## src/rtl/fp16_pkg.sv

```systemverilog
// Shared types and constants for the fp16 normalise/round datapath.
// The internal exponent is 6 bits wide so it can exceed 31 before overflow is encoded.
package fp16_pkg;

   typedef enum logic [1:0] {
      ST_IDLE  = 2'd0,
      ST_NORM  = 2'd1,
      ST_ROUND = 2'd2,
      ST_DONE  = 2'd3
   } state_t;

   localparam int SUM_W    = 15;
   localparam int FRAC_W   = 10;
   localparam int EXP_W    = 6;
   localparam int EXP_BIAS = 15;
   localparam int EXP_MAX  = 2 * EXP_BIAS + 1;

   // A non-zero sum reaches H after at most 13 left shifts (bit 0 up to bit 13).
   localparam logic [3:0] SHIFT_MAX = 4'd13;

   localparam logic [14:0] FP16_INF_MAG  = 15'h7C00;
   localparam logic [14:0] FP16_ZERO_MAG = 15'h0000;

   function automatic logic [15:0] fp16_pack(input logic       sign,
                                             input logic [4:0] exp_field,
                                             input logic [9:0] frac);
      return {sign, exp_field, frac};
   endfunction

endpackage

```

## src/rtl/fp16_round_rne.sv

```systemverilog
// Round-to-nearest-even of the {H,F} significand using the guard, round and sticky bits.
// Purely combinational; the carry flags a wrap of {H,F} from all-ones to zero.
module fp16_round_rne
   import fp16_pkg::*;
(
   input  logic [FRAC_W:0] hf_in,
   input  logic            g,
   input  logic            r,
   input  logic            s,
   output logic [FRAC_W:0] hf_out,
   output logic            carry,
   output logic            inexact
);

   logic              inc;
   logic [FRAC_W+1:0] hf_sum;

   assign inc     = g & (r | s | hf_in[0]);
   assign hf_sum  = {1'b0, hf_in} + {{(FRAC_W+1){1'b0}}, inc};
   assign hf_out  = hf_sum[FRAC_W:0];
   assign carry   = hf_sum[FRAC_W+1];
   assign inexact = g | r | s;

endmodule

```

## src/rtl/fp16_norm_round.sv

```systemverilog
// Normalises a raw fp16 mantissa sum one bit per cycle, then rounds and packs it to binary16.
// Handshake: out_ready while idle, out_valid held with the result until in_ready.
//
// state    | meaning
// ---------+-----------------------------------------------------------
// ST_IDLE  | waiting for in_valid; operands captured on accept
// ST_NORM  | one right shift on carry, or one left shift per cycle
// ST_ROUND | RNE rounding, special-case encoding, result registered
// ST_DONE  | result presented until downstream takes it
module fp16_norm_round
   import fp16_pkg::*;
(
   input  logic             in_clk,
   input  logic             in_rst_n,
   input  logic             in_valid,
   output logic             out_ready,
   input  logic [SUM_W-1:0] in_mant_sum,
   input  logic [4:0]       in_exp,
   input  logic             in_sign,
   output logic             out_valid,
   input  logic             in_ready,
   output logic [15:0]      out_result,
   output logic             out_ovf,
   output logic             out_inexact
);

   state_t             state_q;
   state_t             state_d;

   logic [SUM_W-1:0]   sum_q;
   logic [EXP_W-1:0]   exp_q;
   logic               sign_q;
   logic [3:0]         shift_cnt_q;
   logic [15:0]        result_q;
   logic               ovf_q;
   logic               inexact_q;

   logic               bit_c;
   logic               bit_h;
   logic               sum_zero;
   logic               exp_one;
   logic               norm_stop;

   logic [FRAC_W:0]    hf_rnd;
   logic               rnd_carry;
   logic               rnd_inexact;
   logic [EXP_W-1:0]   exp_rnd;
   logic [FRAC_W:0]    hf_fin;
   logic [4:0]         exp_field;
   logic [15:0]        result_d;
   logic               ovf_d;
   logic               inexact_d;

   assign bit_c     = sum_q[SUM_W-1];
   assign bit_h     = sum_q[SUM_W-2];
   assign sum_zero  = (sum_q == '0);
   assign exp_one   = (exp_q == EXP_W'(1));
   assign norm_stop = bit_h | sum_zero | exp_one | (shift_cnt_q == 4'd0);

   always_ff @(posedge in_clk or negedge in_rst_n) begin
      if (!in_rst_n) begin
         state_q <= ST_IDLE;
      end else begin
         state_q <= state_d;
      end
   end

   always_comb begin
      state_d = state_q;
      case (state_q)
         ST_IDLE:  if (in_valid)            state_d = ST_NORM;
         ST_NORM:  if (bit_c || norm_stop)  state_d = ST_ROUND;
         ST_ROUND:                          state_d = ST_DONE;
         ST_DONE:  if (in_ready)            state_d = ST_IDLE;
         default:                           state_d = ST_IDLE;
      endcase
   end

   always_comb begin
      out_ready = (state_q == ST_IDLE);
      out_valid = (state_q == ST_DONE);
   end

   fp16_round_rne u_round (
      .hf_in   (sum_q[SUM_W-2:3]),
      .g       (sum_q[2]),
      .r       (sum_q[1]),
      .s       (sum_q[0]),
      .hf_out  (hf_rnd),
      .carry   (rnd_carry),
      .inexact (rnd_inexact)
   );

   // A subnormal that rounds up into H naturally reports field 1 through exp_q == 1.
   always_comb begin
      exp_rnd   = exp_q + {{(EXP_W-1){1'b0}}, rnd_carry};
      hf_fin    = rnd_carry ? {1'b1, {FRAC_W{1'b0}}} : hf_rnd;
      exp_field = (exp_rnd == EXP_W'(1) && !hf_fin[FRAC_W]) ? 5'd0 : exp_rnd[4:0];
      result_d  = fp16_pack(sign_q, exp_field, hf_fin[FRAC_W-1:0]);
      ovf_d     = 1'b0;
      inexact_d = rnd_inexact;
      if (sum_zero) begin
         result_d  = {sign_q, FP16_ZERO_MAG};
         inexact_d = 1'b0;
      end else if (exp_rnd >= EXP_W'(EXP_MAX)) begin
         result_d  = {sign_q, FP16_INF_MAG};
         ovf_d     = 1'b1;
         inexact_d = 1'b1;
      end
   end

   always_ff @(posedge in_clk or negedge in_rst_n) begin
      if (!in_rst_n) begin
         sum_q       <= '0;
         exp_q       <= '0;
         sign_q      <= 1'b0;
         shift_cnt_q <= 4'd0;
         result_q    <= 16'h0000;
         ovf_q       <= 1'b0;
         inexact_q   <= 1'b0;
      end else begin
         case (state_q)
            ST_IDLE: begin
               if (in_valid) begin
                  sum_q       <= in_mant_sum;
                  sign_q      <= in_sign;
                  exp_q       <= (in_exp == 5'd0) ? EXP_W'(1) : {1'b0, in_exp};
                  shift_cnt_q <= SHIFT_MAX;
               end
            end
            ST_NORM: begin
               if (bit_c) begin
                  sum_q <= {1'b0, sum_q[SUM_W-1:2], sum_q[1] | sum_q[0]};
                  exp_q <= exp_q + EXP_W'(1);
               end else if (!norm_stop) begin
                  sum_q       <= {sum_q[SUM_W-2:0], 1'b0};
                  exp_q       <= exp_q - EXP_W'(1);
                  shift_cnt_q <= shift_cnt_q - 4'd1;
               end
            end
            ST_ROUND: begin
               result_q  <= result_d;
               ovf_q     <= ovf_d;
               inexact_q <= inexact_d;
            end
            default: begin
            end
         endcase
      end
   end

   assign out_result  = result_q;
   assign out_ovf     = ovf_q;
   assign out_inexact = inexact_q;

endmodule

```

## config.mk

```make
export PLATFORM = asap7
export DESIGN_NAME = fp16_norm_round
export DESIGN_NICKNAME = d
export VERILOG_FILES = /design/src/rtl/fp16_pkg.sv /design/src/rtl/fp16_round_rne.sv /design/src/rtl/fp16_norm_round.sv
export SDC_FILE = /design/constraint.sdc
export NUM_CORES = 1
export LEC_CHECK = 0
export BUFFER_PORTS_ARGS = -buffer_cell BUFx4_ASAP7_75t_R
export CORE_ASPECT_RATIO = 0.75
export CORE_MARGIN = 1
export CORE_UTILIZATION = 50
export CORNER = BC
export DETAILED_ROUTE_END_ITERATION = 16
export PLACE_DENSITY_LB_ADDON = 0.05
export SLEW_MARGIN = 40
export SYNTH_ARGS = -nofsm -noshare
export SYNTH_HDL_FRONTEND = slang
export SYNTH_HIERARCHICAL = 1
export SYNTH_MINIMUM_KEEP_SIZE = 0
export SYNTH_SLANG_ARGS = --single-unit
```

## constraint.sdc

```tcl
# times in ps, capacitances in fF
create_clock -name in_clk -period 365 [get_ports in_clk]
set_input_delay 73 -clock in_clk [delete_from_list [all_inputs] [get_ports in_clk]]
set_output_delay 73 -clock in_clk [all_outputs]
set_load 3 [all_outputs]
```

==> summary.md <==
| Metric | Value |
|---|---|
| Clock edge transition at the registers on the reported setup and hold paths | 20 ps |
| Capturing element type of the critical path | flip-flop |
| Filler instances | between 400 and 500 |
| Average instance area after synthesis | 0.1352 µm² |
| Area used by multi-input combinational logic | between 20 and 25 µm² |
| Peak supply drop | slightly above 8 mV |
| Layer with the highest usage | M2 |
| Half-perimeter wire length of the detailed placement result | about 630 µm |
| Global Route M4 Usage | under 10% |
| Number of H-tree levels | 2 |
| Number of cells upsized or downsized after cts | 0 |
| Total placed cells including tap cells | 457 |
| Cells taking the most area after synthesis | DFFASRHQNx1 (40%), INVx1 (5.8%), AO221x1 (5.0%), OA21x2 (4.9%), NAND2x1 (4.6%) |
| Most frequent cell after synthesis | INVx1 |
| Share of total power in the clock network | 7.8% |
| Maximum net fanout on the critical path | 7 |
| Minimum clock period after layout | 319.8 ps |
| M3 Use GR | 15.39% |
| Number of nets in the finished design | 431 |
| Global-route wire length before repair | 1.421 mm |
| Yosys top cell area share | a little under 40% |
| Type of origin of the critical path | flip-flop |
| Worst-skew pair later-pin latency | ~43 ps |
| Worst-case clock skew | 2.645 ps |
| Final Cycle Share | 87.62% |
| Total CTS buffers | 5 |
| Vertical die dimension | between 10 and 15 µm |
| Final hold viol count | 0 |
| Effective utilization at floorplan | 52.14% |
| Clock Sinks | 46 |
| First drt pass iteration count | 6 |
| Vias per std cell | 7.108 |
| Required arrival time at the worst endpoint | 396 ps |
| Placeable Area | approximately 85 µm² |
| Count of nets left with antenna violations after detail routing | 0 |
| Number of warning messages in the yosys log | 33 |
| Top post-synthesis cells by count | INVx1 (58), DFFASRHQNx1 (46), NAND2x1 (23), OA21x2 (21), AO21x1 (16) |
| Number of different library cells in the post-synthesis netlist | 35 |
| Final wirelength | 862 µm |
| Number of pins with negative max-slew slack in the final report | 0 |
| Post-route insts no fill | 465 |
| Max Cap Viol | 0 |
| Pwr Density | 26050 mW/mm² |
| Most used DFF post-synth | DFFASRHQNx1 |
| Hold buffer count at CTS | 0 |
| Global route total overflow | 0 |
| Gr usage total | 8.396% |
| Power share of the combinational group | about three fifths |
| Proportion of synthesized chip area in sequential cells | 39.55% |
| Data arrival at the endpoint of the critical path | 350 ps |
| Timing startpoint of the critical path | sum_q[3] |
| Total area of sequential cells | 17.44 µm² |
| I/O pin count | 45 |
| Die width | 12.84 µm |
| Worst Tran Pin Value | between 100 and 150 ps |
| GPL Wtd Cong | 0.5659 |
| Post-CTS setup buffer count | 0 |
| Clock tree root driver cell | BUFx4 |
| R2R Path Start | sum_q[3] |
| Power share of the sequential group | 32.4% |
| Cell Rows | 29 |
| Cell type with the largest total area after synthesis | DFFASRHQNx1 |
| Die footprint | 130.1 µm² |
| Drt initial violations | 93 |
| Max Clock Freq | 3127 MHz |
| Register bit total from synthesis | 46 |
| Hold WS | 39.75 ps |
| Post-Synthesis Cells | 326 |
| Worst min-delay path category | input port to asynchronous set/reset pin |
| Residual DRC | 0 |
| Antenna diode count | 0 |
| TritonCTS clock tree | done |
| Switching share of power | between 40% and 50% |
| Final setup violation count | 0 |
| Kind of critical path | flip-flop to flip-flop |
| Global routing M2 resource utilization | about a fifth |
| Internal power consumption | roughly 770 µW |
| Static power due to leakage | about 25 nW |
| Pin count of the biggest net entering global routing | 47 |
| Wire per inst | 1.854 µm |
| Fraction of final layout cells with drive strength greater than 1 | between 20% and 30% |
| Share of synthesized flip-flops with an asynchronous set or reset | 100.0% |
| Status | completed |
| Count of vias placed by the detailed router | 3305 |
| Max Buffers Root-to-Sink | 2 |
| Setup Total Neg Slack | 0 ps |
| Post-Synthesis Cell Area | 44.09 µm² |
| Post-synthesis to final-layout area growth | 17.20% |
| I/O Buffers | 44 |
| Vias in the first global route | slightly above 3000 |
| RSZ-0062 raised after global routing | no |
| Total net switching power | 573.1 µW |
| Max-slew headroom at the worst pin | 60.11% |
## critical path, stage by stage, from the launching register on
cell and delay [ps]:
DFFASRHQNx1 53, INVx1 25, AND5x2 39, AND3x1 24, AND4x1 33, INVx1 19
OR5x1 42, AO21x1 19, NAND2x1 7, OA211x2 26, AO221x1 17
## cell families after synthesis
| kind of cell | count (synthesis) | share of synthesized area, % |
|---|---|---|
| DFF | 46 | 39.55 |
| and+or+nand+nor | 92 | 20.24 |
| xor gates and xnor gates | 18 | 6.614 |
| AOI/OAI and AO/OA | 91 | 23.97 |
| buffers and inverters | 78 | 9.524 |
| other | 1 | 0.09921 |
## area by class of cell
| cell class | instances | share of cell area, % |
|---|---|---|
| Tap cell | 58 | 3.273 |
| Sequential cell | 46 | 33.75 |
| Tie cell | 46 | 3.894 |
| Clock inverter | 2 | 0.3104 |
| Multi-Input combinational cell | 201 | 43.37 |
| Timing Repair Buffer | 48 | 9.368 |
| Clock buffer | 6 | 1.129 |
| Inverter | 58 | 4.910 |
## power by group through the flow
stage          registers [mW]  logic, mW  clock network, mW
6_report                0.437      0.804              0.105
2_1_floorplan           0.396      0.724                  0
3_5_place_dp            0.443      0.803                  0
3_3_place_gp            0.441      0.799                  0
4_1_cts                 0.436      0.805              0.107
5_1_grt                 0.444      0.842              0.112
## path summary, 6_finish.rpt
| path | slack (ps) | cells past startpoint | end |
|---|---|---|---|
| max | 45 | 10 | out_result[10] |
| min | 40 | 1 | sum_q[3] |
| max reg2reg | 45 | 10 | out_result[10] |
| min reg2reg | 40 | 1 | out_result[15] |
| max in group asynchronous | 298 | 1 | out_result[1] |
| min in group in_clk | 40 | 1 | out_result[15] |
## flip-flops by register name, indices dropped and copies added, names as in the netlist
register     count
out_result      16
out_inexact      1
shift_cnt_q      4
state_q          2
exp_q            6
out_ovf          1
sign_q           1
sum_q           15
## per-layer routing
metal,up-vias,wire [µm]
M1,1236,-
M2,1857,359
M3,186,389
M4,26,92
M5,0,21
M6,0,0
M7,-,0
## stage by stage
step	area, µm²	power (mW)	utilization (%)	worst slack, ps
floorplan	46.06	1.120	-	66.95
global placement	50.93	1.240	60.22	55.55
detailed placement	50.93	1.246	60.22	50.43
CTS	51.67	1.348	61.10	46.73
global route	51.67	1.397	61.10	36.59
finish	51.67	1.346	61.10	45.20
## cell usage in the layout, fill, tap and decap left out, types with 10 or more instances in the layout
cell,count
TIEHIx1,46
INVx1,58
AO21x1,16
AO221x1,15
OR3x1,14
XOR2x2,10
AND3x1,14
BUFx4,49
AO22x1,11
DFFASRHQNx1,46
NAND2x1,23
OA21x2,21
NOR2x1,10
Power figures use the tool's default switching activity.
